===== config.mk =====
export PLATFORM = asap7
export DESIGN_NAME = ce_rate_ctrl
export DESIGN_NICKNAME = d
export VERILOG_FILES = /design/src/rtl/ce_pkg.sv /design/src/rtl/ce_accum.sv /design/src/rtl/ce_rate_ctrl.sv
export SDC_FILE = /design/constraint.sdc
export NUM_CORES = 1
export LEC_CHECK = 0
export BUFFER_PORTS_ARGS = -buffer_cell BUFx2_ASAP7_75t_R
export CAP_MARGIN = 0
export CORE_MARGIN = 1.5
export CORE_UTILIZATION = 35
export CORNER = BC
export DETAILED_ROUTE_END_ITERATION = 8
export GPL_TIMING_DRIVEN = 0
export SYNTH_ARGS = -nofsm -noshare
export SYNTH_HDL_FRONTEND = slang
export SYNTH_SLANG_ARGS = --single-unit

===== constraint.sdc =====
# times in ps, capacitances in fF
create_clock -name clk -period 1115 [get_ports clk]
set_input_delay 111.5 -clock clk [delete_from_list [all_inputs] [get_ports clk]]
set_output_delay 111.5 -clock clk [all_outputs]
set_load 2 [all_outputs]

===== src/rtl/ce_pkg.sv =====
// ce_pkg: shared types for the CE rate controller.
// Rate index, clamp limit, busy/held state encoding.
package ce_pkg;

    typedef logic [1:0] rate_idx_t;

    localparam rate_idx_t RATE_CLAMP = 2'd2;
    localparam int        ACC_W_DEF  = 32;

    // bit0 = request pending, bit1 = wrap held off
    typedef enum logic [1:0] {
        ST_RUN       = 2'b00,
        ST_PEND      = 2'b01,
        ST_HOLD      = 2'b10,
        ST_PEND_HOLD = 2'b11
    } ce_state_t;

    function automatic rate_idx_t clamp_sel(input rate_idx_t sel);
        return (sel > RATE_CLAMP) ? RATE_CLAMP : sel;
    endfunction

endpackage


===== src/rtl/ce_accum.sv =====
// ce_accum: fractional accumulator producing a registered CE pulse.
// A wrap that is due but held keeps the accumulator frozen.
module ce_accum
    import ce_pkg::*;
#(
    parameter logic [31:0] SYS_CLK = 32'd50_000_000,
    parameter int          ACC_W   = ACC_W_DEF
) (
    input  logic             clk,
    input  logic             reset,
    input  logic [ACC_W-1:0] inc_i,
    input  logic             hold_i,
    output logic             due_o,
    output logic             wrap_o,
    output logic             clk_en_o
);

    localparam logic [ACC_W-1:0] MOD = ACC_W'(SYS_CLK);

    logic [ACC_W-1:0] acc_q;
    logic [ACC_W-1:0] acc_d;
    logic             clk_en_q;

    always_comb begin
        due_o  = (acc_q >= MOD);
        wrap_o = due_o && !hold_i;
        acc_d  = acc_q + inc_i;
        if (wrap_o) begin
            acc_d = acc_q - MOD + inc_i;
        end else if (due_o) begin
            acc_d = acc_q;
        end
    end

    always_ff @(posedge clk) begin
        if (reset) begin
            acc_q    <= '0;
            clk_en_q <= 1'b0;
        end else begin
            acc_q    <= acc_d;
            clk_en_q <= wrap_o;
        end
    end

    assign clk_en_o = clk_en_q;

endmodule


===== src/rtl/ce_rate_ctrl.sv =====
// ce_rate_ctrl: CE timebase with boundary-aligned rate switching and halt.
// Define CE_STATS_EN to enable the 16-bit ce_count pulse counter.
module ce_rate_ctrl
    import ce_pkg::*;
#(
    parameter logic [31:0] SYS_CLK = 32'd50_000_000,
    parameter logic [31:0] RATE0   = 32'd894_886,
    parameter logic [31:0] RATE1   = 32'd1_789_773,
    parameter logic [31:0] RATE2   = 32'd3_579_545,
    parameter int          ACC_W   = ACC_W_DEF
) (
    input  logic        clk,
    input  logic        reset,
    input  logic [1:0]  rate_sel,
    input  logic        rate_req,
    output logic        rate_busy,
    output logic        rate_ack,
    output logic [1:0]  cur_rate,
    input  logic        halt,
    output logic        halted,
    output logic        clk_en,
    output logic [15:0] ce_count
);

    ce_state_t        state_q;
    ce_state_t        state_d;
    rate_idx_t        cur_q;
    rate_idx_t        pend_q;
    logic             apply_q;
    logic             ack_q;
    logic [ACC_W-1:0] inc;
    logic             due;
    logic             wrap;
    logic             busy;
    logic             busy_d;
    logic             held_d;

    assign busy = state_q[0];

    always_comb begin
        case (cur_q)
            2'd0:    inc = ACC_W'(RATE0);
            2'd1:    inc = ACC_W'(RATE1);
            default: inc = ACC_W'(RATE2);
        endcase
    end

    ce_accum #(
        .SYS_CLK (SYS_CLK),
        .ACC_W   (ACC_W)
    ) u_accum (
        .clk      (clk),
        .reset    (reset),
        .inc_i    (inc),
        .hold_i   (halt),
        .due_o    (due),
        .wrap_o   (wrap),
        .clk_en_o (clk_en)
    );

    // A request arriving while busy is dropped; first one wins.
    always_comb begin
        busy_d  = busy ? !wrap : rate_req;
        held_d  = due && halt;
        state_d = ce_state_t'({held_d, busy_d});
    end

    always_ff @(posedge clk) begin
        if (reset) begin
            state_q <= ST_RUN;
            cur_q   <= '0;
            pend_q  <= '0;
            apply_q <= 1'b0;
            ack_q   <= 1'b0;
        end else begin
            state_q <= state_d;
            apply_q <= wrap && busy;
            ack_q   <= apply_q;
            if (wrap && busy) begin
                cur_q <= pend_q;
            end
            if (rate_req && !busy) begin
                pend_q <= clamp_sel(rate_sel);
            end
        end
    end

    assign rate_busy = busy;
    assign halted    = state_q[1];
    assign rate_ack  = ack_q;
    assign cur_rate  = cur_q;

`ifdef CE_STATS_EN
    logic [15:0] cnt_q;

    always_ff @(posedge clk) begin
        if (reset) begin
            cnt_q <= '0;
        end else if (wrap) begin
            cnt_q <= cnt_q + 16'd1;
        end
    end

    assign ce_count = cnt_q;
`else
    assign ce_count = '0;
`endif

endmodule

## Yosys cells after proc, flatten, opt, wreduce, memory -nomap -nowiden

Cells that the tools add are included.

| word-level totals | value |
|---|---|
| latch bits | 0 |
| word-level logic and storage cells | 27 |
| bits of input ports | 6 |
| flip-flop bits (word level) | 41 |
| RAM bits | 0 |
| memories | 0 |
| output and inout bits | 22 |
| ROM bits | 0 |

| operators by class | value |
|---|---|
| reduce and logical (&&, ||, !) cells | 8 |
| shifts and indexed selects | 0 |
| add/sub/neg operators | 3 |
| div/mod/pow operators | 0 |
| multipliers | 0 |
| multiplexer cells | 5 |
| equality and inequality tests | 2 |
| $lt $le $gt $ge | 2 |
| bitwise operators | 0 |

Operators with widths:

| cell | count |
|---|---|
| adder 32 x 22 -> 32 bit | 2 |
| 2-to-1 mux 32 bit | 2 |
| case mux 22 bit (2 select lines) | 1 |
| greater-or-equal comparator 32 x 26 -> 1 bit (second input constant) | 1 |
| subtractor 32 x 26 -> 32 bit (second input constant) | 1 |
| logical AND 1 bit | 4 |
| logical NOT 1 bit | 3 |
| == test 2 x 1 -> 1 bit (second input constant) | 1 |
| greater-than comparator 2 bit (second input constant) | 1 |
| logical NOT 2 bit | 1 |
| 2-to-1 mux 2 bit | 1 |
| != test 2 x 1 -> 1 bit (second input constant) | 1 |
| 2-to-1 mux 1 bit | 1 |

## Depth between registers and ports, before layout

Gate-level depths: netlist (run 1).

| logic depth | value |
|---|---|
| depth in word-level cells | 5 |
| mapped depth | 15 |
| gate-level depth less buffers | 13 |

## Cells and area by module

A second synthesis (run 1) with hierarchy kept.

| second synthesis, totals | value |
|---|---|
| cell total of the unflattened synthesis | 770 |
| area, all modules | 88.938 sq um |

By module, submodules not included:

| module | area an instance (sq um) | cells an instance | instances | seq. area each (sq um) |
|---|---|---|---|---|
| ce_accum | 83.004 | 714 | 1 | 9.623 |
| ce_rate_ctrl | 5.934 | 56 | 1 | 2.333 |

## Worst setup path before layout (run 1)

OpenSTA, ideal clock, no wires.

| timing | value |
|---|---|
| path kind | flip-flop to flip-flop |
| from | register cur_q[1] (netlist: cur_rate[1]) |
| to | register u_accum.acc_q[21] |
| required time | 1108.7 ps |
| setup slack | 711.2 ps |
| period minus slack after synthesis | 403.8 ps |
| library setup time | 6.3 ps |
| path buffers | 3 |
| data arrival time | 397.5 ps |
| cell stages (with the launch flop) | 14 |
| cell sequence | DFFHQNx1 BUFx6f BUFx2 BUFx2 AO21x1 FAx1 AO31x2 OA211x2 NOR2x1 OR3x1 OAI21x1 XNOR2x2 AO222x2 AND2x2 |

| between the ends | value |
|---|---|
| longest elaborated chain between the ends | 5 |
| elaborated cells between the ends (all ways) | 7 |
| classes of those cells | add/sub: 2; eq/ne: 1; mux: 3; reduce/logical: 1 |

RTL lines:

| element | RTL line | RTL |
|---|---|---|
| start: declaration | ce_rate_ctrl.sv:27 | `rate_idx_t cur_q;` |
| start signal: assignment | ce_rate_ctrl.sv:80 | `cur_q <= pend_q;` |
| == test 2 x 1 -> 1 bit / logical NOT 2 bit (equally long branches) | ce_rate_ctrl.sv:41 | `case (cur_q)` |
| case mux 22 bit (2 select lines) * | ce_rate_ctrl.sv:41 |  |
| adder 32 x 22 -> 32 bit | ce_accum.sv:27 | `acc_d = acc_q + inc_i;` |
| 2-to-1 mux 32 bit | ce_accum.sv:30 | `end else if (due_o) begin` |
| 2-to-1 mux 32 bit * | ce_accum.sv:28 | `if (wrap_o) begin` |
| end signal: assignment | ce_accum.sv:37 | `acc_q <= '0;` |
| end signal: assignment | ce_accum.sv:40 | `acc_q <= acc_d;` |
| end: declaration | ce_accum.sv:20 | `logic [ACC_W-1:0] acc_q;` |

Every way passes the cells marked *; elsewhere a longest branch is shown, timed or not. The select of a mux whose other input is x is not followed.
A chain may end at the register's enable or synchronous reset.

## Worst setup path in the final report (run 1)

Same ends and word-level chain as after synthesis.

==> results of run 1 <==
## worst min-delay path by stage
stage	start	endpoint	slack, ps	cells past startpoint
after global routing	apply_q$_SDFF_PP0_	rate_ack$_SDFF_PP0_	35	1
after detailed placement	apply_q$_SDFF_PP0_	rate_ack$_SDFF_PP0_	33	1
after CTS	apply_q$_SDFF_PP0_	rate_ack$_SDFF_PP0_	34	1
after floorplan	apply_q$_SDFF_PP0_	rate_ack$_SDFF_PP0_	33	1
after global placement	apply_q$_SDFF_PP0_	rate_ack$_SDFF_PP0_	33	1
final	apply_q$_SDFF_PP0_	rate_ack$_SDFF_PP0_	34	1
## logic make-up (layout without fill, tap and decap cells)
group / count (synthesis) / in the layout
buffers and inverters: 123 / 140
xor gates and xnor gates: 67 / 67
other: 1 / 16
AOI/OAI and AO/OA: 225 / 225
adders and majority gates: 11 / 11
DFF: 41 / 41
and+or+nand+nor: 246 / 246
## critical path: cells and delay by family (launching register included)
family | cells | cell delay (ps)
simple gates | 3 | 51
fa+ha+maj | 1 | 95
xor+xnor | 1 | 26
compound gates | 5 | 131
flops | 1 | 59
buf+inv | 3 | 89
## layer usage
layer  wire, um  vias up  track usage [%]
M5           35        0            1.326
M3         1120      465            16.55
M7            0        -                0
M4          251       38            1.907
M1            -     2523                -
M6            0        0                0
M2          947     3863            21.13
## power breakdown
group	switching [mW]	leakage [nW]	total (mW)	internal (mW)
sequential	0.0192	6.61	0.109	0.0901
combinational	0.352	52.4	0.701	0.349
clock	0.0243	0.752	0.0426	0.0183
total	0.395	59.7	0.852	0.457
## metrics by stage
stage,power (mW),hold WS [ps],std cells,area (um2),worst slack [ps]
after global placement,0.8046,33.48,848,85.40,657.8
final,0.8524,34.14,856,86.53,658.3
after CTS,0.8463,34.39,856,86.53,663.0
after floorplan,0.7277,32.79,729,81.53,711.2
after global routing,0.8779,35.42,856,86.53,646.5
after detailed placement,0.8039,33.49,848,85.40,659.2
## state kept, by name (all words and copies together) (netlist names)
name / count
u_accum.clk_en_o: 1
rate_ack: 1
pend_q: 2
cur_rate: 2
state_q: 2
u_accum.acc_q: 32
apply_q: 1
## synth_stat cells, drive strengths merged (5+ instances only)
cell     n
AND2    53
AND3    35
AND4    17
AO21    87
AO22     5
AO221   12
AO32     9
AOI21   14
BUF     64
DFFHQN  41
FA       9
INV     59
NAND2   41
NOR2    26
OA21    34
OA211   20
OA31     5
OAI21   15
OR2     21
OR3     32
OR4     10
OR5      5
XNOR2   54
XOR2    13
## cell type report
| type | instances | share of cell area [%] |
|---|---|---|
| multi-input cells | 549 | 70.68 |
| flip-flops and latches | 41 | 13.82 |
| plain buffers | 64 | 5.813 |
| well taps | 110 | 3.707 |
| inverters | 59 | 3.100 |
| clock buffers | 6 | 0.8593 |
| tie cells | 16 | 0.8088 |
| repair buffers | 9 | 0.7582 |
| clock inverters | 2 | 0.4549 |
==> results.cfg, run 1 <==
[run_status]
run_status = complete, no violations

[setup_path]
regToRegEndpoint = u_accum.acc_q[21]$_SDFFE_PP0P_
wp_data_required_ps = 1163
critical_path_class = reg2reg
path_cells = BUFx6f > BUFx2 > BUFx2 > AO21x1 > FAx1 > AO31x2 > OA211x2 > NOR2x1 > OR3x1 > OAI21x1 > XNOR2x2 > AO222x2 > AND2x2
crit-reg2reg-launch = cur_rate[1]$_SDFFE_PP0P_
setup.worst_path.start = cur_rate[1]$_SDFFE_PP0P_
crit_path_max_incr_delay_ps = 95
critPathMaxFanout = 10
reg_to_reg_slack_setup_ps = 658
timing.critical_path.slowest_stage_cell = FAx1
timing.critical_path.mode_cell = BUFx2
setup.worst_path.end_class = flop
worst_ep_arrival_time_ps = 505
critPathLaunchType = flop
r2r.worst_path.cells = 13
critical_path.endpoint = u_accum.acc_q[21]$_SDFFE_PP0P_

[finish]
antenna_fix_cells = 0
nFillCells = 1171
most_frequent_cells_in_the_layout = AO21x1 (86), BUFx2 (60), INVx1 (53)
layout.nets = 760
multi_input_area_um2 = 61.16
final_common_cell = AO21x1
final_core_utilization_pct = 38.40
seq_area_um2 = 11.96
synthToLayoutAreaGrowth_pct = 6.995
final_layout_size_suffix_gt1_share_pct = 40.35

[yosys]
synth-xor-area-share_pct = 13.39
compound_gate_fraction_of_synth_area_pct = 31.80
synth_area_leader_cell = DFFHQNx1
fraction_of_registers_with_async_set_or_reset_after_synthesis_pct = 0
synthesis.area_per_instance_um2 = 0.1133
synth_sequential_area_ratio_pct = 14.78
yosys_register_bits = 41
main_area_contributors_after_synthesis = DFFHQNx1 (15%), XNOR2x2 (9.5%), AO21x1 (9.3%), AND2x2 (5.5%), BUFx2 (4.6%)
top_area_cell_type_share_of_the_netlist_area_pct = 14.78
share_of_synthesized_cell_area_in_and_or_nand_and_nor_gates_pct = 27.83
synthAdderAreaFrac_pct = 2.596
synth.cell_area_um2 = 80.88
synth_cells = 714
yosys_warnings = 1
dominant_combinational_cell_family_by_area_after_synthesis = compound AO/OA/AOI/OAI gates
synth_cell_type_count = 47
synth_flop_cell = DFFHQNx1

[timing]
slew-limit-headroom_pct = 60.11
fin_tns_setup_ps = 0
final.setup_skew_ps = 4.840
clock_period_minus_final_worst_setup_slack_ps = 456.7
timing.final.max_slew_violations = 0
max_freq_ghz = 2.190
hold_viol = 0
final.period_utilization_pct = 40.96
pin_slew_with_the_least_headroom_to_its_limit_ps = 127.6
rsz0062_at_grt = no
setup_viol = 0

[cts]
clk_latency_ps = 48
cts_tree = done
post_cts.repair.setup_buffers = 0
post_cts_resize_count = 0
clock-root-buffer = BUFx4
cts.clk_slew.worst_paths_ps = 25
clock_tree.buffer_depth = 2
clock_sink_count = 41
h-tree-depth = 2
cts_buffers = 5
cts_hold_repair.buffers = 0

[power_and_ir_drop]
pwr_density_cell_mw_per_mm2 = 9850
power.static_leakage_nw = 59.74
irDropWorstVdd_mv = 2.466

[grt]
grt_pass1_vias = 5925
global_route.overflow_total = 0
groute.usage.overall_pct = 8.457
grt_max_degree = 15
grt_pass1_wl_um = 3426

[min_path]
worst_hold_path_type = reg2reg

[die]
dieWidth_um = 18.20
floorplan.io_pins = 28
initial_utilization_pct = 35.89
die_area_um2 = 331.3
std_cell_rows = 55
core_area_um2 = 225.3
chip_height_um = 18.20

[detailed_routing]
postRouteAntennaNets = 0
detailroute.via_count = 6889
detail_route.wirelength_um = 2354
drtPass1Iterations = 4
wire_per_inst_um = 2.750
detail_route.vias_per_cell = 8.048
first_iter_violations = 175
remaining_drc_errors = 0

[placement]
place.gp.congestion = 0.6187
port_buffers = 9
dp_hpwl_um = 1762

[run]
timing.max_cap.violations = 0
No activity file was read; power rests on OpenSTA's default activity.
==> run 2: changes to the inputs <==
Clock period 1115 ps to 410 ps, I/O delays scaled along.
==> run 2 against run 1 <==
Utilization is 0.32 points higher. Setup slack lost 650 ps. Cell area grew 0.83%. Non-clock buffer count grew 8. Critical path type unchanged. Highest routed layer unchanged.
==> results.cfg, run 2 (same netlist as run 1, synthesis figures left out) <==
[timing]
setup_ws_ps = 6.196
final.setup_skew_ps = 4.969
fin_tns_setup_ps = 0
holdWs_ps = 13.26
max_freq_ghz = 2.476
pin_slew_with_the_least_headroom_to_its_limit_ps = 78.44
timing.final.max_slew_violations = 0
slew-limit-headroom_pct = 75.49
final.period_utilization_pct = 98.49
setup_viol = 0
clock_period_minus_final_worst_setup_slack_ps = 403.8
hold_viol = 0

[finish]
nFillCells = 1171
antenna_fix_cells = 0
final_common_cell = AO21x1
instances_no_fill = 864
final_core_utilization_pct = 38.72
layout.nets = 768
largest_register = u_accum.acc_q
final_area_um2 = 87.25
synthToLayoutAreaGrowth_pct = 7.878
largest_register_ff_count = 32
most_frequent_cells_in_the_layout = AO21x1 (86), BUFx2 (60), INVx1 (53)
final_layout_size_suffix_gt1_share_pct = 41.11

[placement]
place.detailed.instances = 848
dp_hpwl_um = 1762
detailed_place.area_um2 = 85.40
place.gp.congestion = 0.6187
post-place-ws_ps = -45.79
port_buffers = 9

[run_status]
run_status = complete, no violations

[power_and_ir_drop]
pwr-share-clk_pct = 4.9
irDropWorstVdd_mv = 6.303
pwr_density_cell_mw_per_mm2 = 26900
power_frac_comb_pct = 82.4
internal-power_mw = 1.264
post-layout-total-power_mw = 2.347
power.static_leakage_nw = 60.58
power.switching_mw = 1.082
power.share.switching_pct = 46.12
power.share.sequential_pct = 12.6

[die]
die_area_um2 = 331.3
floorplan.io_pins = 28
chip_height_um = 18.20
core_area_um2 = 225.3
std_cell_rows = 55
dieWidth_um = 18.20
initial_utilization_pct = 35.89

[grt]
grt_max_degree = 15
grt_pass1_wl_um = 3430
groute.usage.overall_pct = 8.469
global_route.overflow_total = 0
grt_pass1_vias = 5955

[detailed_routing]
remaining_drc_errors = 0
first_iter_violations = 149
detail_route.vias_per_cell = 8.071
wire_per_inst_um = 2.727
postRouteAntennaNets = 0
drtPass1Iterations = 4
detailroute.via_count = 6973
detail_route.wirelength_um = 2356

[cts]
clock_sink_count = 41
cts_hold_repair.buffers = 0
clock_tree.buffer_depth = 2
cts.clk_slew.worst_paths_ps = 22
clock-root-buffer = BUFx4
cts_tree = done
h-tree-depth = 2
cts_buffers = 5
clk_latency_ps = 47

[setup_path]
critical_path_class = reg2reg
critPathMaxFanout = 10
reg_to_reg_slack_setup_ps = 6
setup.worst_path.end_class = flop
wp_data_required_ps = 450
worst_ep_arrival_time_ps = 444
critPathLaunchType = flop

[run]
timing.max_cap.violations = 0

[min_path]
worst_hold_path_type = in2reg
==> run 2: cell count changes in the layout (fill, tap and decap cells not counted) <==
| cell | delta |
|---|---|
| BUFx3 | +8 |
| DFFHQNx1 | -1 |
| DFFHQNx2 | +1 |
==> run 2: power groups by stage <==
stage          clock network (mW)  logic (mW)  registers, mW
2_1_floorplan                   0        1.68          0.295
3_3_place_gp                    0        1.88          0.304
3_5_place_dp                    0        1.88          0.304
4_1_cts                     0.118        1.91          0.297
5_1_grt                     0.121        1.99          0.299
6_report                    0.116        1.93          0.296
==> run 2: layout make-up <==
type                            instances  area, um2  area share (%)
Multi-Input combinational cell        549      61.16           70.10
Clock buffer                            6     0.7436          0.8523
Tie cell                               16     0.6998          0.8021
Inverter                               59      2.683           3.075
Sequential cell                        41      11.97           13.72
Timing Repair Buffer                   17      1.356           1.554
Buffer                                 64      5.030           5.765
Clock inverter                          2     0.3937          0.4512
Tap cell                              110      3.208           3.676
==> run 2: worst max-delay path: stages, from the launching register on <==
cell	delay, ps
DFFHQNx2	52
BUFx6f	21
BUFx2	30
BUFx2	34
AND2x2	24
FAx1	56
INVx1	23
AND3x1	27
AND3x1	25
NAND2x1	7
AO21x1	21
AO31x2	16
AND4x1	13
XNOR2x2	20
AND3x2	20
==> run 2: routing by layer <==
metal	part of all wire (%)	wire length [um]	global-route usage [%]	up-vias
M5	1.8	42	1.326	0
M7	0	0	0	-
M2	40	939	21.06	3862
M3	47	1107	16.61	536
M6	0	0	0	0
M1	-	-	-	2535
M4	11	266	1.978	40
==> run 2: final timing paths <==
path / from / end / cells past startpoint
setup / recovery: cur_rate[1]$_SDFFE_PP0P_ / u_accum.acc_q[30]$_SDFFE_PP0P_ / 14
hold / removal: rate_sel[1] / pend_q[0]$_SDFFE_PP0P_ / 3
setup reg to reg: cur_rate[1]$_SDFFE_PP0P_ / u_accum.acc_q[30]$_SDFFE_PP0P_ / 14
hold reg to reg: apply_q$_SDFF_PP0_ / rate_ack$_SDFF_PP0_ / 1
==> run 2: timing repair <==
item,CTS,global route
setup endpoints to repair,14,6
pin swaps,3,0
gates cloned,0,0
setup buffers,5,3
resized for setup,0,1
==> run 3: changes to the inputs <==
Settings changed: CORE_UTILIZATION 35 to 57, PLACE_DENSITY from default to 0.8, SYNTH_HIERARCHICAL from default to 1, SYNTH_MINIMUM_KEEP_SIZE from default to 0.
==> run 3 against run 2 <==
Count of clock-buffer cells in the layout is the same. Sequential power grew 15%. Highest routed layer unchanged. Largest power group unchanged. Cell area grew 11%. Setup slack lost 2.1 ps. Global-route usage grew 2.4 points. Clock skew shrank 1.8 ps. Final cell count grew 10%.
==> results.cfg, run 3 <==
[die]
chip_height_um = 15.49
std_cell_rows = 45
initial_utilization_pct = 58.68
core_area_um2 = 151.6
floorplan.io_pins = 28
die_area_um2 = 240.0
dieWidth_um = 15.49

[detailed_routing]
detail_route.wirelength_um = 2176
first_iter_violations = 195
remaining_drc_errors = 0
drtPass1Iterations = 6
detailroute.via_count = 7390
detail_route.vias_per_cell = 7.771
wire_per_inst_um = 2.288
postRouteAntennaNets = 0

[run_status]
run_status = complete, no violations

[timing]
final.period_utilization_pct = 98.99
timing.final.max_slew_violations = 0
pin_slew_with_the_least_headroom_to_its_limit_ps = 127.8
final.setup_skew_ps = 3.133
slew-limit-headroom_pct = 60.07
fin_tns_setup_ps = 0
hold_viol = 0
setup_ws_ps = 4.123
setup_viol = 0
clock_period_minus_final_worst_setup_slack_ps = 405.9
max_freq_ghz = 2.464

[finish]
final_area_um2 = 97.07
largest_register_ff_count = 32
most_frequent_cells_in_the_layout = INVx1 (87), AO21x1 (78), XNOR2x2 (77)
nFillCells = 843
largest_register = u_accum/acc_q
instances_no_fill = 951
antenna_fix_cells = 0
synthToLayoutAreaGrowth_pct = 9.147
layout.nets = 882
final_common_cell = INVx1
final_layout_size_suffix_gt1_share_pct = 38.21

[placement]
dp_hpwl_um = 1709
post-place-ws_ps = -53.01
place.detailed.instances = 936
place.gp.congestion = 0.6251
detailed_place.area_um2 = 95.21
port_buffers = 11

[yosys]
synth_cells = 770
top_area_cell_type_share_of_the_netlist_area_pct = 13.89
fraction_of_registers_with_async_set_or_reset_after_synthesis_pct = 0
synth.cell_area_um2 = 88.94
main_area_contributors_after_synthesis = XNOR2x2 (14%), DFFHQNx1 (13%), AO21x1 (7.7%), AND2x2 (6.9%), INVx1 (4.4%)
ys_top_cells_by_count = INVx1 (89), AO21x1 (78), XNOR2x2 (77)
synthesis.area_per_instance_um2 = 0.1155
synth_cell_type_count = 45
yosys.cell_count.top_type = INVx1
synth_area_leader_cell = XNOR2x2
yosys_register_bits = 41
synth_flop_cell = DFFHQNx1
yosys_warnings = 33
synth_sequential_area_ratio_pct = 13.44

[cts]
cts_tree = done
clock_tree.buffer_depth = 2
clock-root-buffer = BUFx4
cts_buffers = 5
clock_sink_count = 41
cts.clk_slew.worst_paths_ps = 20
clk_latency_ps = 46
h-tree-depth = 2

[power_and_ir_drop]
power.share.switching_pct = 45.88
pwr_density_cell_mw_per_mm2 = 27500
power.static_leakage_nw = 64.59
power.share.sequential_pct = 12.7
post-layout-total-power_mw = 2.670
irDropWorstVdd_mv = 5.453
power.switching_mw = 1.225
power_frac_comb_pct = 83.0
pwr-share-clk_pct = 4.2
internal-power_mw = 1.445

[setup_path]
critPathLaunchType = flop
critPathMaxFanout = 10
critical_path_class = reg2reg
setup.worst_path.end_class = flop
r2r.worst_path.cells = 14
wp_data_required_ps = 456
worst_ep_arrival_time_ps = 452

[grt]
grt_pass1_vias = 6668
global_route.overflow_total = 0
grt_max_degree = 15
groute.usage.overall_pct = 10.85
grt_pass1_wl_um = 3413

[min_path]
min_path_cells = 2
worst_hold_path_type = in2reg

[run]
timing.max_cap.violations = 0
-- run 3: power groups by stage --
stage | clock, mW | combinational, mW | sequential, mW
after detailed placement | 0 | 2.15 | 0.346
after CTS | 0.112 | 2.17 | 0.339
after global routing | 0.117 | 2.28 | 0.344
after floorplan | 0 | 1.95 | 0.334
final | 0.113 | 2.22 | 0.340
after global placement | 0 | 2.12 | 0.346
-- run 3: cells by family (layout without fill, tap and decap cells) --
kind of cell	after synthesis	after routing	synth area share, %
AOI/OAI and AO/OA	236	236	31.10
and+or+nand+nor	230	230	24.03
buffers and inverters	136	162	8.410
xor gates and xnor gates	96	96	17.33
DFF	41	41	13.44
adders and majority gates	29	29	5.590
other	2	67	0.09836
-- run 3: worst max-delay path, cell delays in order (launching register included) --
cell and delay (ps):
DFFHQNx2 52, AND2x2 30, INVx3 19, AND2x2 22, INVx1 11, FAx1 47
INVx1 20, AO32x1 27, OR2x4 24, AO221x1 28, AO21x2 23, AO221x1 28
XNOR2x1 21, OA211x2 25, OR3x2 22
-- run 3: repair_timing --
action	in CTS	in global routing
hold buffers	0	0
pin swaps	2	1
gates cloned	0	0
hold endpoints to repair	0	0
setup buffers	4	3
setup endpoints to repair	16	3
resized for setup	3	2
-- run 3: metrics by stage --
step           util, %  hold WS (ps)
2_1_floorplan        -         32.41
3_3_place_gp     62.82         32.94
3_5_place_dp     62.82         33.74
4_1_cts          63.83         4.641
5_1_grt          64.05         3.911
6_report         64.05         5.836
-- run 3: area by class of cell --
cell class              instances  area (um2)  area share, %
plain buffers                  44       3.368          3.470
flip-flops and latches         41       11.97          12.33
tie cells                      67       2.931          3.019
clock buffers                   6      0.7436         0.7660
inverters                      92       4.155          4.281
well taps                      90       2.624          2.704
repair buffers                 18       1.414          1.457
clock inverters                 2      0.3937         0.4055
multi-input cells             591       69.47          71.57
-- run 3: worst paths after layout --
| check | start | endpoint | slack [ps] |
|---|---|---|---|
| setup / recovery | cur_rate[1]$_SDFFE_PP0P_ | u_accum/acc_q[29]$_SDFFE_PP0P_ | 4 |
| hold / removal | reset | pend_q[0]$_SDFFE_PP0P_ | 6 |
| setup reg to reg | cur_rate[1]$_SDFFE_PP0P_ | u_accum/acc_q[29]$_SDFFE_PP0P_ | 4 |
| hold reg to reg | apply_q$_SDFF_PP0_ | rate_ack$_SDFF_PP0_ | 34 |
-- run 3: metal layers --
layer	part of all wire (%)	vias up	routed length, um	GRT usage, %
M7	0	-	0	0
M6	0	0	0	0
M5	2.3	0	51	1.892
M4	13	49	279	2.037
M3	52	603	1121	23.67
M2	33	3975	723	24.32
M1	-	2763	-	-
